[config.mk]
export PLATFORM = ihp-sg13g2
export DESIGN_NAME = eight_bit_sequential_divider
export DESIGN_NICKNAME = d
export VERILOG_FILES = /design/src/rtl/eight_bit_sequential_divider.sv
export SDC_FILE = /design/constraint.sdc
export NUM_CORES = 1
export LEC_CHECK = 0
export BUFFER_PORTS_ARGS = -buffer_cell sg13g2_buf_2
export CAP_MARGIN = 0
export CORE_MARGIN = 24
export CORE_UTILIZATION = 45
export DETAILED_ROUTE_END_ITERATION = 12
export GPL_TIMING_DRIVEN = 0
export PLACE_DENSITY = 0.68
export SYNTH_ARGS = -nofsm -noshare
export SYNTH_HDL_FRONTEND = slang
export SYNTH_SLANG_ARGS = --single-unit
export TNS_END_PERCENT = 20
[constraint.sdc]
create_clock -name clk -period 1.3 [get_ports clk]
set_input_delay 0.13 -clock clk [delete_from_list [all_inputs] [get_ports clk]]
set_output_delay 0.13 -clock clk [all_outputs]
set_load 0.05 [all_outputs]
[src/rtl/eight_bit_sequential_divider.sv]
// Restoring divider: 16-bit dividend by 8-bit divisor, one quotient bit per clock.
// Divide-by-zero and quotient overflow are flagged immediately, without iterating.
module eight_bit_sequential_divider (
  input  logic        clk,
  input  logic        rst_n,
  input  logic        start,
  input  logic [15:0] P,
  input  logic [7:0]  B,
  output logic [7:0]  Q,
  output logic [7:0]  R,
  output logic        busy,
  output logic        done,
  output logic        div_zero,
  output logic        overflow
);

  localparam logic [1:0] S_IDLE = 2'd0;
  localparam logic [1:0] S_RUN  = 2'd1;
  localparam logic [1:0] S_DONE = 2'd2;

  logic [1:0] state_q, state_d;
  logic [7:0] rem_q, rem_d;
  logic [7:0] dvd_q, dvd_d;
  logic [7:0] quo_q, quo_d;
  logic [7:0] b_q, b_d;
  logic [2:0] cnt_q, cnt_d;
  logic [7:0] q_q, q_d;
  logic [7:0] r_q, r_d;
  logic       div_zero_q, div_zero_d;
  logic       overflow_q, overflow_d;

  logic [8:0] step_t;
  logic       step_ge;
  logic [7:0] step_rem;
  logic [7:0] step_quo;

  // rem < B always holds, so t < 2*B and t - B fits in 8 bits whenever t >= B
  always_comb begin
    step_t   = {rem_q, dvd_q[7]};
    step_ge  = (step_t >= {1'b0, b_q});
    step_rem = step_ge ? (step_t[7:0] - b_q) : step_t[7:0];
    step_quo = {quo_q[6:0], step_ge};
  end

  always_comb begin
    state_d    = state_q;
    rem_d      = rem_q;
    dvd_d      = dvd_q;
    quo_d      = quo_q;
    b_d        = b_q;
    cnt_d      = cnt_q;
    q_d        = q_q;
    r_d        = r_q;
    div_zero_d = div_zero_q;
    overflow_d = overflow_q;

    case (state_q)
      S_IDLE: begin
        if (start) begin
          b_d = B;
          if (B == 8'd0) begin
            q_d        = '1;
            r_d        = '1;
            div_zero_d = 1'b1;
            overflow_d = 1'b0;
            state_d    = S_DONE;
          end else if (P[15:8] >= B) begin
            q_d        = '1;
            r_d        = '1;
            div_zero_d = 1'b0;
            overflow_d = 1'b1;
            state_d    = S_DONE;
          end else begin
            rem_d      = P[15:8];
            dvd_d      = P[7:0];
            quo_d      = '0;
            cnt_d      = '0;
            div_zero_d = 1'b0;
            overflow_d = 1'b0;
            state_d    = S_RUN;
          end
        end
      end
      S_RUN: begin
        rem_d = step_rem;
        quo_d = step_quo;
        dvd_d = {dvd_q[6:0], 1'b0};
        cnt_d = cnt_q + 3'd1;
        if (cnt_q == 3'd7) begin
          q_d     = step_quo;
          r_d     = step_rem;
          state_d = S_DONE;
        end
      end
      S_DONE: begin
        state_d = S_IDLE;
      end
      default: begin
        state_d = S_IDLE;
      end
    endcase
  end

  always_ff @(posedge clk or negedge rst_n) begin
    if (!rst_n) begin
      state_q    <= S_IDLE;
      rem_q      <= '0;
      dvd_q      <= '0;
      quo_q      <= '0;
      b_q        <= '0;
      cnt_q      <= '0;
      q_q        <= '0;
      r_q        <= '0;
      div_zero_q <= 1'b0;
      overflow_q <= 1'b0;
    end else begin
      state_q    <= state_d;
      rem_q      <= rem_d;
      dvd_q      <= dvd_d;
      quo_q      <= quo_d;
      b_q        <= b_d;
      cnt_q      <= cnt_d;
      q_q        <= q_d;
      r_q        <= r_d;
      div_zero_q <= div_zero_d;
      overflow_q <= overflow_d;
    end
  end

  assign Q        = q_q;
  assign R        = r_q;
  assign busy     = (state_q != S_IDLE);
  assign done     = (state_q == S_DONE);
  assign div_zero = div_zero_q;
  assign overflow = overflow_q;

endmodule
# [Yosys cells after proc, flatten, opt, wreduce, memory -nomap -nowiden]
# Index checks and enable logic that the tools add are counted.
[word_totals] ff_bits=54 inputBits=27 out_inout_bits=20 wordCells=62
[classes] addsub=2 order_cmp=2 eq_ne=8 mux=32 reduce_logical=8
[ops] op="8-bit two-way mux" n=12
[ops] op="8-bit one-hot mux with 2 select lines" n=4
[ops] op="7-bit two-way mux" n=3
[ops] op="7-bit one-hot mux with 2 select lines" n=1
[ops] op="9-bit by 8-bit >= comparator with 1-bit output" n=1
[ops] op="3-bit two-way mux" n=3
[ops] op="8-bit >= comparator" n=1
[ops] op="8-bit zero test" n=1
[ops] op="2-bit two-way mux" n=4
[ops] op="2-bit inequality test (second input constant)" n=4
[ops] op="4-bit AND reduction" n=2
[ops] op="8-bit subtractor" n=1
[ops] op="3-bit one-hot mux with 2 select lines" n=1
[ops] op="2-bit one-hot mux with 2 select lines" n=1
[ops] op="2-bit AND reduction" n=2
[ops] op="2-bit nonzero test" n=2
[ops] op="3-bit by 1-bit adder with 3-bit output (second input constant)" n=1
[ops] op="3-bit equality test (second input constant)" n=1
[ops] op="1-bit two-way mux" n=3
[ops] op="3-bit inequality test (second input constant)" n=1
[ops] op="2-bit by 1-bit equality test with 1-bit output (second input constant)" n=1
[ops] op="2-bit equality test (second input constant)" n=1
[ops] op="2-bit zero test" n=1

# [Depth between registers and ports, before layout]
# Gate-level depths: netlist (run 1).
[logic_depth] word_depth=5 ltp_mapped=9 depth_no_buf=7

# [Worst setup path before layout (run 1)]
# No wires, ideal clock.
[synth_timing] path_type="register to register" from="register rem_q[1]" to="register r_q[7] (netlist: R[7])" setup_time_ps=128 arrival_ps=1112 t_required_ps=1172 slack_ps=60 path_stages_with_launch=8 path_buffers=0 synth_period_minus_slack_ps=1240 path_cell_list="dfrbpq_1 nand2b_1 o21ai_1 a221oi_1 nor4_1 xnor2_1 mux2_1 a22oi_1"
[synth_between] elab_chain_len=4 elab_cells_between_ends=5 classes_between="add/sub (1); order compare (1); mux (3)"
[synth_rtl] element="start, declared" line="22" source="logic [7:0] rem_q, rem_d;"
[synth_rtl] element="start signal, assigned" line="118" source="rem_q <= rem_d;"
[synth_rtl] element="8-bit subtractor / 9-bit by 8-bit >= comparator with 1-bit output (equally long branches)" line="41, 40"
[synth_rtl] element="8-bit two-way mux (*)" line="41" source="step_rem = step_ge ? (step_t[7:0] - b_q) : step_t[7:0];"
[synth_rtl] element="8-bit two-way mux (*)" line="89" source="if (cnt_q == 3'd7) begin"
[synth_rtl] element="8-bit one-hot mux with 2 select lines (*)" line="57" source="case (state_q)"
[synth_rtl] element="end signal, assigned" line="124" source="r_q <= r_d;"
[synth_rtl] element="end, declared" line="28" source="logic [7:0] r_q, r_d;"
# Every way passes the cells marked *; elsewhere a longest branch is shown, timed or not. The select of a mux whose other input is x is not followed.
# A chain may end at the register's enable or synchronous reset.

# [Worst setup path in the final report (run 1)]
[layout_timing] from="register b_q[6]" to="register rem_q[5]"
[layout_between] elab_chain_len=3
[layout_rtl] element="start, declared" line="25" source="logic [7:0] b_q, b_d;"
[layout_rtl] element="start signal, assigned" line="110" source="b_q <= '0;"
[layout_rtl] element="start signal, assigned" line="121" source="b_q <= b_d;"
[layout_rtl] element="9-bit by 8-bit >= comparator with 1-bit output" line="40" source="step_ge = (step_t >= {1'b0, b_q});"
[layout_rtl] element="8-bit two-way mux" line="41"
[layout_rtl] element="8-bit one-hot mux with 2 select lines" line="57"
# Every way passes these cells.

==> summary.md, run 1 <==
| Metric | Value |
|---|---|
| Slew margin rel. | 0.884 |
| Gr usage total | 0.0653 |
| Total vias in the final route | between 2000 and 3000 |
| Final Worst Setup Slack | -0.0772 ns |
| Peak supply drop | approximately 11 mV |
| Post-DP Area | ~6000 sq um |
| Final hold viol count | 0 |
| # Max-Cap Violations | 0 |
| Slowest stage delay, CP | approximately 0.22 ns |
| Commonest non-fill, non-tap cell in the layout | buf_2 |
| Detailed Routing Iterations Pass 1 | 4 |
| Global-route wire length before repair | approximately 18000 um |
| Port Buffers | 46 |
| Design area | 6510 sq um |
| Largest net degree at the start of global routing | 9 |
| Psw | approximately 0.0025 W |
| Syn Std Cell Area | about 5400 sq um |
| Cell count after synthesis | approximately 330 |
| Vias in the first global route | roughly 2700 |
| Commonest cells after routing, fill and taps aside | 55 x buf_2, 45 x dfrbpq_1, 42 x buf_1, 41 x inv_1, 34 x o21ai_1 |
| Hpwl dp | just under 9000 um |
| Min Tclk post-route | around 1.4 ns |
| Setup TNS | -0.370 ns |
| WP buf/inv | 2 |
| WHS | 0.0573 ns |
| Critical path, cell by cell | nand2b_1 > and3_1 > or4_1 > o21ai_1 > buf_2 > buf_8 > nand3_1 > xnor2_1 > o21ai_1 |
| Routed Wire Length | approximately 12000 um |
| IO Pins | between 40 and 50 |
| # placed instances | 396 |
| Starting Density | 0.464 |
| Die H | ~160 um |
| Seq pwr share | 0.470 |
| Die area | between 20000 and 25000 sq um |
| Final Setup Violations | 14 |
| Measured slew at the worst slew-check pin | roughly 0.29 ns |
| Htree depth | 3 |
| Crit path DAT | between 1 and 1.5 ns |
| Slowest-stage cell, CP | dfrbpq_2 |
| Hold-fix buffers at CTS | 0 |
| Clock sink count | 54 |
| Max-slew violations | 0 |
| Syn-to-layout area delta | 21.6% |
| Hold WC Path Type | in -> reg |
| Clk Latency, worst-skew pair | around 0.24 ns |
| Share of cells above drive strength 1 | 0.241 |
| Dominant cell type by area after synthesis | dfrbpq_1 |
| Die X | roughly 160 um |
| Fmax | about 730 MHz |
| Switching Share | 0.337 |
| Final GP Congestion | 0.493 |
| Combinational share of power | 0.445 |
| Pins over their fanout limit | 0 |
| Leakage | approximately 350 nW |
| RSZ-0062 raised after global routing | true |
| Antenna cells | 0 |
| YS warnings | 1 |
| Outcome | finished, violations left |
| Worst Path Max Fanout | 8 |
| Root Buffer Master | buf_4 |
| Row cnt | 28 |
| Clk buf depth | 2 |
| Avg Cell Area, Syn | ~16 sq um |
| Worst Clk Skew | 0.00634 ns |
| ANT nets after route | 0 |
| Seq/Total Area, Yosys | 0.494 |
| Final cell count without fillers | approximately 440 |
| Cell variety after synth | 31 |
| Pwr dens | 1140 nW/um^2 |
| Worst Path Required | around 1.4 ns |
| DRC viols | 0 |
| Final nets | 462 |
| Internal | around 0.005 W |
| Largest cells by area after synthesis | dfrbpq_1 49%, mux2_1 6.8%, o21ai_1 5.8%, inv_1 4.2%, a22oi_1 3.4% |
| Reg clk slew, reported paths | 0.05 ns |
| Num CTS Buffers | 9 |
| Largest delay share family, worst path | simple AND/OR/NAND/NOR gates |
| Initial DRC count | between 150 and 200 |
| Most used cell, CP | o21ai_1 |
| Synth top area share | 0.494 |
| Total Power | ~0.0074 W |
| Synthesized Nets | around 360 |
| Period utilisation layout | 1.06 |
| Overflow after GRT | 0 |
| Wire length per cell | around 27 um |
| CP Class | reg -> reg |
| Initial antenna violation count | 0 |
| Core Area | about 12000 sq um |
| Synthesis-stage register bit count | 54 |
| CTS tree | done |
| Via density | roughly 6.2 |
| Clk pwr share | 0.085 |
| CP Launch Type | register |
| Failing checks | setup timing |
| Kind of end point of the critical path | register |
| Well Taps | 0 |
-- cells by family after synthesis --
kind of cell	synth area share
simple gates	0.190
xor+xnor	0.0352
compound gates	0.138
buf+inv	0.0742
flops	0.494
mux	0.0678
-- power groups by stage --
stage	Combinational [W]	Sequential [W]	Clock (W)
final	0.00329	0.00347	0.000628
after global routing	0.00357	0.00353	0.000694
after CTS	0.00306	0.00346	0.000639
after detailed placement	0.00283	0.00346	0
after global placement	0.00268	0.00345	0
after floorplan	0.00192	0.00358	0
-- repair_timing --
item | 4_1_cts | 5_1_grt
gates cloned | 0 | 0
resized for setup | 32 | 20
endpoints found under the setup margin | 49 | 45
setup buffers | 16 | 14
pin swaps | 14 | 19
-- layer usage --
metal / up-vias / routed length, um / global-route usage
Metal5: - / 0 / 0
Metal4: 0 / 403 / 0.00243
Metal3: 67 / 5400 / 0.105
Metal2: 1254 / 6030 / 0.160
Metal1: 1373 / - / -
-- stage by stage --
step | util | setup slack (ns)
finish | 0.564 | -0.0772
global route | 0.564 | -0.167
CTS | 0.548 | -0.0789
detailed placement | 0.514 | -0.433
global placement | 0.500 | -0.176
floorplan | - | 0.0602
-- state kept, by name, indices dropped and copies added (netlist names) --
signal and cells:
Q 8, R 8, b_q 8, dvd_q 8
rem_q 8, quo_q 7, cnt_q 3, state_q 2
div_zero 1, overflow 1
-- final timing paths --
check | startpoint | to | slack, ns | depth (start not counted)
max | b_q[6] | rem_q[5] | -0.08 | 9
min | P[0] | dvd_q[0] | 0.06 | 3
max reg2reg | b_q[6] | rem_q[5] | -0.08 | 9
min reg2reg | quo_q[5] | quo_q[5] | 0.29 | 2
max in group asynchronous | rst_n | dvd_q[4] | 0.64 | 4
min in group asynchronous | rst_n | dvd_q[6] | 0.32 | 3
-- tightest hold or removal path, cell delays in order --
cell and delay (ns):
buf_2 0.06, nand2_1 0.03, a21oi_1 0.05
-- synth_stat cells (all sizes together) --
cell type,instances
xnor2,7
nand3,17
nor4,4
o21ai,34
and3,1
nor3,5
nand3b,3
inv,41
xor2,6
buf,14
and2,1
dfrbpq,54
nand2b,20
mux2,20
a21oi,7
a22oi,17
nor2,21
nand4,2
or3,1
or2,1
or4,1
nand2,25
a21o,3
nor2b,13
a221oi,10
-- area by class of cell --
| type | instances | area, sq um |
|---|---|---|
| clock buffers | 9 | 131 |
| flip-flops and latches | 54 | 2660 |
| multi-input cells | 219 | 2370 |
| inverters | 41 | 227 |
| plain buffers | 13 | 178 |
| fillers | 641 | 5020 |
| clock inverters | 2 | 10.9 |
| repair buffers | 97 | 931 |
No activity file was read; power rests on OpenSTA's default activity.
==> run 2: changes to the inputs <==
Settings changed: CORE_UTILIZATION 45 to 52, PLACE_DENSITY 0.68 to 0.77.
==> run 2 against run 1 <==
The flow still finishes with violations (setup timing). Core utilization grew 10 points. Critical path type unchanged. Via count rose by 1.4%. Final area is 2.1% higher. Sequential share of layout area is 0.80 points lower. Setup slack better by 0.0031 ns. Clock skew decreased by 0.0010 ns. Die area shrank 9.5%. Critical path depth down 1. Critical endpoint is now R[7]. Register-to-register slack about the same. Wire length down 0.76%. Fmax up 0.22%.
==> summary.md, run 2 (synthesized netlist as in run 1, its figures left out) <==
| Metric | Value |
|---|---|
| Outcome | finished, violations left |
| Failing checks | setup timing |
| CP Launch Type | register |
| Period utilisation layout | 1.06 (-0.00236) |
| Final Worst Setup Slack | -0.0741 ns (+0.00306 ns) |
| Metal3 WL post-DR | 5070 um (-6.1%) |
| Htree depth | 3 (unchanged) |
| Routed Wire Length | 11700 um (-0.76%) |
| Row cnt | 26 (-7.1%) |
| Final nets | 467 (+1.1%) |
| Root Buffer Master | buf_4 |
| Num CTS Buffers | 9 (unchanged) |
| DRC viols | 0 (unchanged) |
| Crit path DAT | 1.48 ns (about the same) |
| Final GP Congestion | 0.499 (+1.4%) |
| Design area | 6650 sq um (+2.1%) |
| CP Class | reg -> reg |
| Share of cells above drive strength 1 | 0.252 (+0.0109) |
| # Max-Cap Violations | 0 (unchanged) |
| Pins over their fanout limit | 0 (unchanged) |
| Min Tclk post-route | 1.37 ns (-0.00306 ns) |
| Largest net degree at the start of global routing | 9 (unchanged) |
| Port Buffers | 46 (unchanged) |
| Detailed Routing Iterations Pass 1 | 4 (unchanged) |
| Slew margin rel. | 0.877 (-0.00688) |
| Vias in the first global route | 2759 (+0.40%) |
| Die X | 149 um (-4.8%) |
| Worst Path Required | 1.41 ns (about the same) |
| Worst Clk Skew | 0.00534 ns (-0.00100 ns) |
| Area of the multi-input gates | 2360 sq um (-0.54%) |
| Final cell count without fillers | 440 (+1.1%) |
| Max-slew violations | 0 (unchanged) |
| Metal4 wire length | 722 um (+79%) |
| Leakage | 252 nW (-28%) |
| Hold-fix buffers at CTS | 0 (unchanged) |
| Fmax | 728 MHz (+0.22%) |
| Kind of end point of the critical path | register |
| Final Setup Violations | 10 (-4) |
| Slowest-stage cell, CP | dfrbpq_1 |
| Commonest non-fill, non-tap cell in the layout | buf_2 |
| Hold WC Path Type | in -> reg |
| CTS tree | done |
| Gr usage total | 0.0712 (+0.00589) |
| FF-to-FF path depth | 8 (-1) |
| Worst Path Max Fanout | 3 (-5) |
| Clk buf depth | 2 (unchanged) |
| Fin util | 0.668 (+0.104) |
| IO Pins | 47 (unchanged) |
| Critical path, cell by cell | inv_1 > o21ai_1 > a221oi_1 > buf_1 > nor4_2 > xnor2_1 > mux2_1 > a22oi_1 |
| Post-DP Area | 5920 sq um (-0.24%) |
| Die H | 149 um (-4.8%) |
| R2r endpoint | R[7] |
| Largest delay share family, worst path | compound AO/OA/AOI/OAI gates |
| Seq. cell area | 2670 sq um (+0.14%) |
| Syn-to-layout area delta | 24.2% |
| Filler Cell Count | 498 (-22%) |
| Clk Latency, worst-skew pair | 0.23 ns (about the same) |
| Die area | 22300 sq um (-9.5%) |
| Overflow after GRT | 0 (unchanged) |
| Measured slew at the worst slew-check pin | 0.309 ns (+0.0172 ns) |
| # placed instances | 394 (-0.51%) |
| WL Metal2 | 5930 um (-1.5%) |
| RSZ-0062 raised after global routing | true |
| Starting Density | 0.538 (+0.0736) |
| Well Taps | 0 (unchanged) |
| Antenna cells | 0 (unchanged) |
| Slowest stage delay, CP | 0.22 ns (about the same) |
| Initial DRC count | 249 (+34%) |
| Worst hold path depth | 3 (unchanged) |
| Reg clk slew, reported paths | 0.05 ns (about the same) |
| Hpwl dp | 8730 um (-1.3%) |
| WP buf/inv | 2 (unchanged) |
| R2r setup slk | -0.07 ns (about the same) |
| ANT nets after route | 0 (unchanged) |
| Via density | 6.21 (+0.26%) |
| Total vias in the final route | 2732 (+1.4%) |
| Pwr dens | 1120 nW/um^2 (-1.0%) |
| Worst hold endpoint | b_q[5] |
| Clock sink count | 54 (unchanged) |
| Global-route wire length before repair | 17900 um (-0.64%) |
| Final hold viol count | 0 (unchanged) |
| Commonest cells after routing, fill and taps aside | 54 x buf_2, 43 x dfrbpq_1, 42 x buf_1, 41 x inv_1, 34 x o21ai_1 |
| Peak supply drop | 7.47 mV (-34%) |
| Initial antenna violation count | 0 (unchanged) |
| Core Area | 9950 sq um (-14%) |
| R2R Path Start | rem_q[2] |
| Worst hold start | B[5] |
| Wire length per cell | 26.7 um (-1.9%) |
-- run 2: cell count changes in the layout (fill, tap and decap cells not counted), moves of 2 or more --
cell      change
buf_4         +3
buf_16        +2
nor2_1        -2
dfrbpq_1      -2
nor2_2        +2
dfrbpq_2      +2
-- run 2: timing repair --
item,4_1_cts,5_1_grt
pin swaps,23,23
setup buffers,27,9
setup endpoints to repair,49,47
gates resized for setup,44,18
cloned,0,0
-- run 2: per-stage QoR --
stage | setup TNS [ns] | worst slack [ns] | total power [W] | hold WS (ns)
after floorplan | 0 | 0.0602 | 0.00550 | 0.226
after global placement | -4.09 | -0.208 | 0.00611 | 0.275
after detailed placement | -11.88 | -0.445 | 0.00626 | 0.275
after CTS | -0.0945 | -0.0477 | 0.00727 | 0.0575
after global routing | -2.40 | -0.172 | 0.00790 | 0.0558
final | -0.297 | -0.0741 | 0.00747 | 0.0774
-- run 2: worst min-delay path, stage by stage --
cell and delay, ns:
buf_2 0.08, nand2_1 0.04, o21ai_1 0.04
-- run 2: power breakdown --
part	switching [W]	internal, W	total (W)
sequential	0.000330	0.00313	0.00346
combinational	0.00179	0.00161	0.00340
clock	0.000351	0.000260	0.000612
-- run 2: final cells by class --
type,count,area share
Sequential cell,54,0.401
Timing Repair Buffer,101,0.160
Clock buffer,9,0.0197
Clock inverter,2,0.00164
Buffer,14,0.0287
Inverter,41,0.0341
Multi-Input combinational cell,219,0.355
-- run 2: per-layer routing --
metal	share of wire	GRT usage	vias up
Metal5	0.0012	0	-
Metal4	0.061	0.000208	3
Metal3	0.43	0.109	102
Metal2	0.51	0.184	1239
Metal1	-	-	1388
-- run 2: worst max-delay path by stage --
| stage | startpoint | endpoint | slack [ns] | cells after the start |
|---|---|---|---|---|
| floorplan | rem_q[1] | R[7] | 0.06 | 7 |
| global placement | B[0] | R[5] | -0.21 | 10 |
| detailed placement | state_q[1] | Q[2] | -0.45 | 10 |
| CTS | rem_q[1] | R[7] | -0.05 | 8 |
| global route | b_q[2] | R[5] | -0.17 | 10 |
| finish | rem_q[2] | R[7] | -0.07 | 8 |
==> run 3: changes to the inputs <==
==> constraint.sdc (replaced) <==
create_clock -name clk -period 1.3 [get_ports clk]
set_input_delay 0.39 -clock clk [delete_from_list [all_inputs] [get_ports clk]]
set_output_delay 0.39 -clock clk [all_outputs]
set_load 0.05 [all_outputs]
==> run 3 against run 2 <==
The run still ends with setup timing unresolved. Core utilization fell by 0.97 points. First-iteration DRC count rose by 35%. Clock skew rose by 0.0011 ns. Sequential power barely moved. Wire length rose by 1.4%. Count of clock-buffer cells in the layout did not move. Worst hold slack improved by 0.22 ns. Sequential share of layout area rose by 0.53 points. Sequential cell count did not move. Total power fell by 1.3%. Register-to-register slack got worse by 0.04 ns. Critical path type is now in -> reg.
==> summary.md, run 3 (synthesized netlist as in run 1, its figures left out) <==
| Metric | Value |
|---|---|
| Hold WC Path Type | reg -> reg |
| Well Taps | 0 (unchanged) |
| Final GP Congestion | 0.497 (-0.48%) |
| Initial antenna violation count | 0 (unchanged) |
| Via density | 6.42 (+3.5%) |
| DRC viols | 0 (unchanged) |
| Failing checks | setup timing |
| Detailed Routing Iterations Pass 1 | 4 (unchanged) |
| WP buf/inv | 4 (+2) |
| Overflow after GRT | 0 (unchanged) |
| RSZ-0062 raised after global routing | true |
| Vias in the first global route | 2702 (-2.1%) |
| Fin util | 0.658 (-0.00966) |
| Fmax | 663 MHz (-8.8%) |
| Commonest cells after routing, fill and taps aside | 47 x buf_2, 45 x dfrbpq_1, 41 x inv_1, 34 x o21ai_1, 26 x buf_1 |
| Largest net degree at the start of global routing | 9 (unchanged) |
| GR peak layer | Metal2 |
| Outcome | finished, violations left |
| Die X | 149 um (unchanged) |
| # Max-Cap Violations | 0 (unchanged) |
| Final hold viol count | 0 (unchanged) |
| Worst Path Required | 1.41 ns (about the same) |
| Starting Density | 0.538 (unchanged) |
| Final nets | 447 (-4.3%) |
| Slowest stage delay, CP | 0.22 ns (about the same) |
| Clk Latency, worst-skew pair | 0.24 ns (about the same) |
| Final Setup Violations | 32 (+22) |
| Largest delay share family, worst path | compound AO/OA/AOI/OAI gates |
| Metal2 Resource Use GR | 0.191 (+0.00726) |
| Period utilisation layout | 1.16 (+0.102) |
| Clk buf depth | 2 (unchanged) |
| Die H | 149 um (unchanged) |
| Num CTS Buffers | 9 (unchanged) |
| Most used cell, CP | buf_16 |
| Slew margin rel. | 0.874 (-0.00320) |
| Hold-fix buffers at CTS | 0 (unchanged) |
| Routed Wire Length | 11900 um (+1.4%) |
| Htree depth | 3 (unchanged) |
| Gr usage total | 0.0726 (+0.00145) |
| Pwr dens | 1130 nW/um^2 (+0.15%) |
| Leakage | 254 nW (+0.81%) |
| GRT Metal4 Usage | 0.000830 (+0.000623) |
| Worst Path Max Fanout | 8 (+5) |
| Min Tclk post-route | 1.51 ns (+0.133 ns) |
| Max-slew violations | 0 (unchanged) |
| Clock sink count | 54 (unchanged) |
| ANT nets after route | 0 (unchanged) |
| IO Pins | 47 (unchanged) |
| Global-route wire length before repair | 18100 um (+0.89%) |
| Antenna cells | 0 (unchanged) |
| CTS tree | done |
| CP Class | in -> reg |
| Root Buffer Master | buf_4 |
| Share of cells above drive strength 1 | 0.252 (about the same) |
| Pins over their fanout limit | 0 (unchanged) |
| Core Area | 9950 sq um (unchanged) |
| Crit path DAT | 1.61 ns (+0.13 ns) |
| Kind of end point of the critical path | register |
| Slowest-stage cell, CP | a221oi_1 |
| Critical path, cell by cell | buf_16 > nor2b_2 > o21ai_1 > a221oi_1 > nor2_1 > a21o_1 > a221oi_1 > buf_4 > buf_16 > buf_16 > a22oi_1 |
| Die area | 22300 sq um (unchanged) |
| Worst Clk Skew | 0.00646 ns (+0.00112 ns) |
| Setup TNS | -4.20 ns (-3.90 ns) |
| Final Worst Setup Slack | -0.207 ns (-0.133 ns) |
| Metal3 Usage GRT | 0.108 (-0.000958) |
| Initial DRC count | 335 (+35%) |
| Hpwl dp | 8820 um (+1.0%) |
| Reg clk slew, reported paths | 0.05 ns (about the same) |
| Total vias in the final route | 2698 (-1.2%) |
| Measured slew at the worst slew-check pin | 0.317 ns (+0.00802 ns) |
| Commonest non-fill, non-tap cell in the layout | buf_2 |
| Wire length per cell | 28.3 um (+6.2%) |
| Pre-CTS setup slack | -0.685 ns (-0.239 ns) |
| Row cnt | 26 (unchanged) |
| Port Buffers | 46 (unchanged) |
| CP Launch Type | input port |
| Syn-to-layout area delta | 22.4% |
| Peak supply drop | 10.9 mV (+47%) |
| Total Power | 0.00737 W (-1.3%) |
## run 3: changes by cell type in the layout (fill, tap and decap cells not counted), moves of 2 or more
| cell | change |
|---|---|
| buf_1 | -16 |
| nor2_1 | +2 |
| dfrbpq_1 | +2 |
| nor2_2 | -2 |
| dfrbpq_2 | -2 |
| buf_2 | -7 |
## run 3: timing repair
item | CTS | global route
endpoints found under the setup margin | 50 | 52
setup buffers | 12 | 3
pin swaps | 10 | 17
endpoints found under the hold margin | 0 | 0
gates resized for setup | 33 | 28
## run 3: power breakdown
part,internal (W),switching (W)
Sequential,0.00313,0.000359
Combinational,0.00151,0.00175
Clock,0.000260,0.000365
Total,0.00490,0.00248
## run 3: path summary, 6_finish.rpt
| kind | startpoint | end | slack, ns | cells after the start |
|---|---|---|---|---|
| max | B[0] | R[5] | -0.21 | 11 |
| min | Q[4] | Q[4] | 0.29 | 2 |
| max reg2reg | rem_q[4] | rem_q[7] | -0.11 | 9 |
| min reg2reg | Q[4] | Q[4] | 0.29 | 2 |
| max in group asynchronous | rst_n | R[5] | 0.18 | 4 |
| min in group asynchronous | rst_n | rem_q[7] | 0.52 | 2 |
## run 3: cell type report
class | count | area, sq um
flip-flops and latches | 54 | 2660
fillers | 502 | 3400
clock inverters | 2 | 10.9
multi-input cells | 219 | 2360
inverters | 41 | 227
repair buffers | 81 | 963
plain buffers | 14 | 198
clock buffers | 9 | 131
## run 3: per-layer routing
| metal | up-vias | wire [um] |
|---|---|---|
| Metal5 | - | 73 |
| Metal4 | 7 | 505 |
| Metal3 | 101 | 5010 |
| Metal2 | 1246 | 6310 |
| Metal1 | 1344 | - |
## run 3: per-stage QoR
step                      instance area [sq um]  cells  hold WS [ns]
after floorplan                            5360    328         0.267
after global placement                     5780    374         0.275
after detailed placement                   5930    394         0.275
after CTS                                  6360    417         0.293
after global routing                       6550    420         0.309
final                                      6550    420         0.294
## run 3: worst register-to-register path, delay by kind of cell (launching register included)
kind / cells / stage delay (ns)
flip-flops: 1 / 0.23
XOR/XNOR: 1 / 0.15
buffers and inverters: 2 / 0.23
AO/OA/AOI/OAI: 1 / 0.06
AND/OR/NAND/NOR: 5 / 0.63
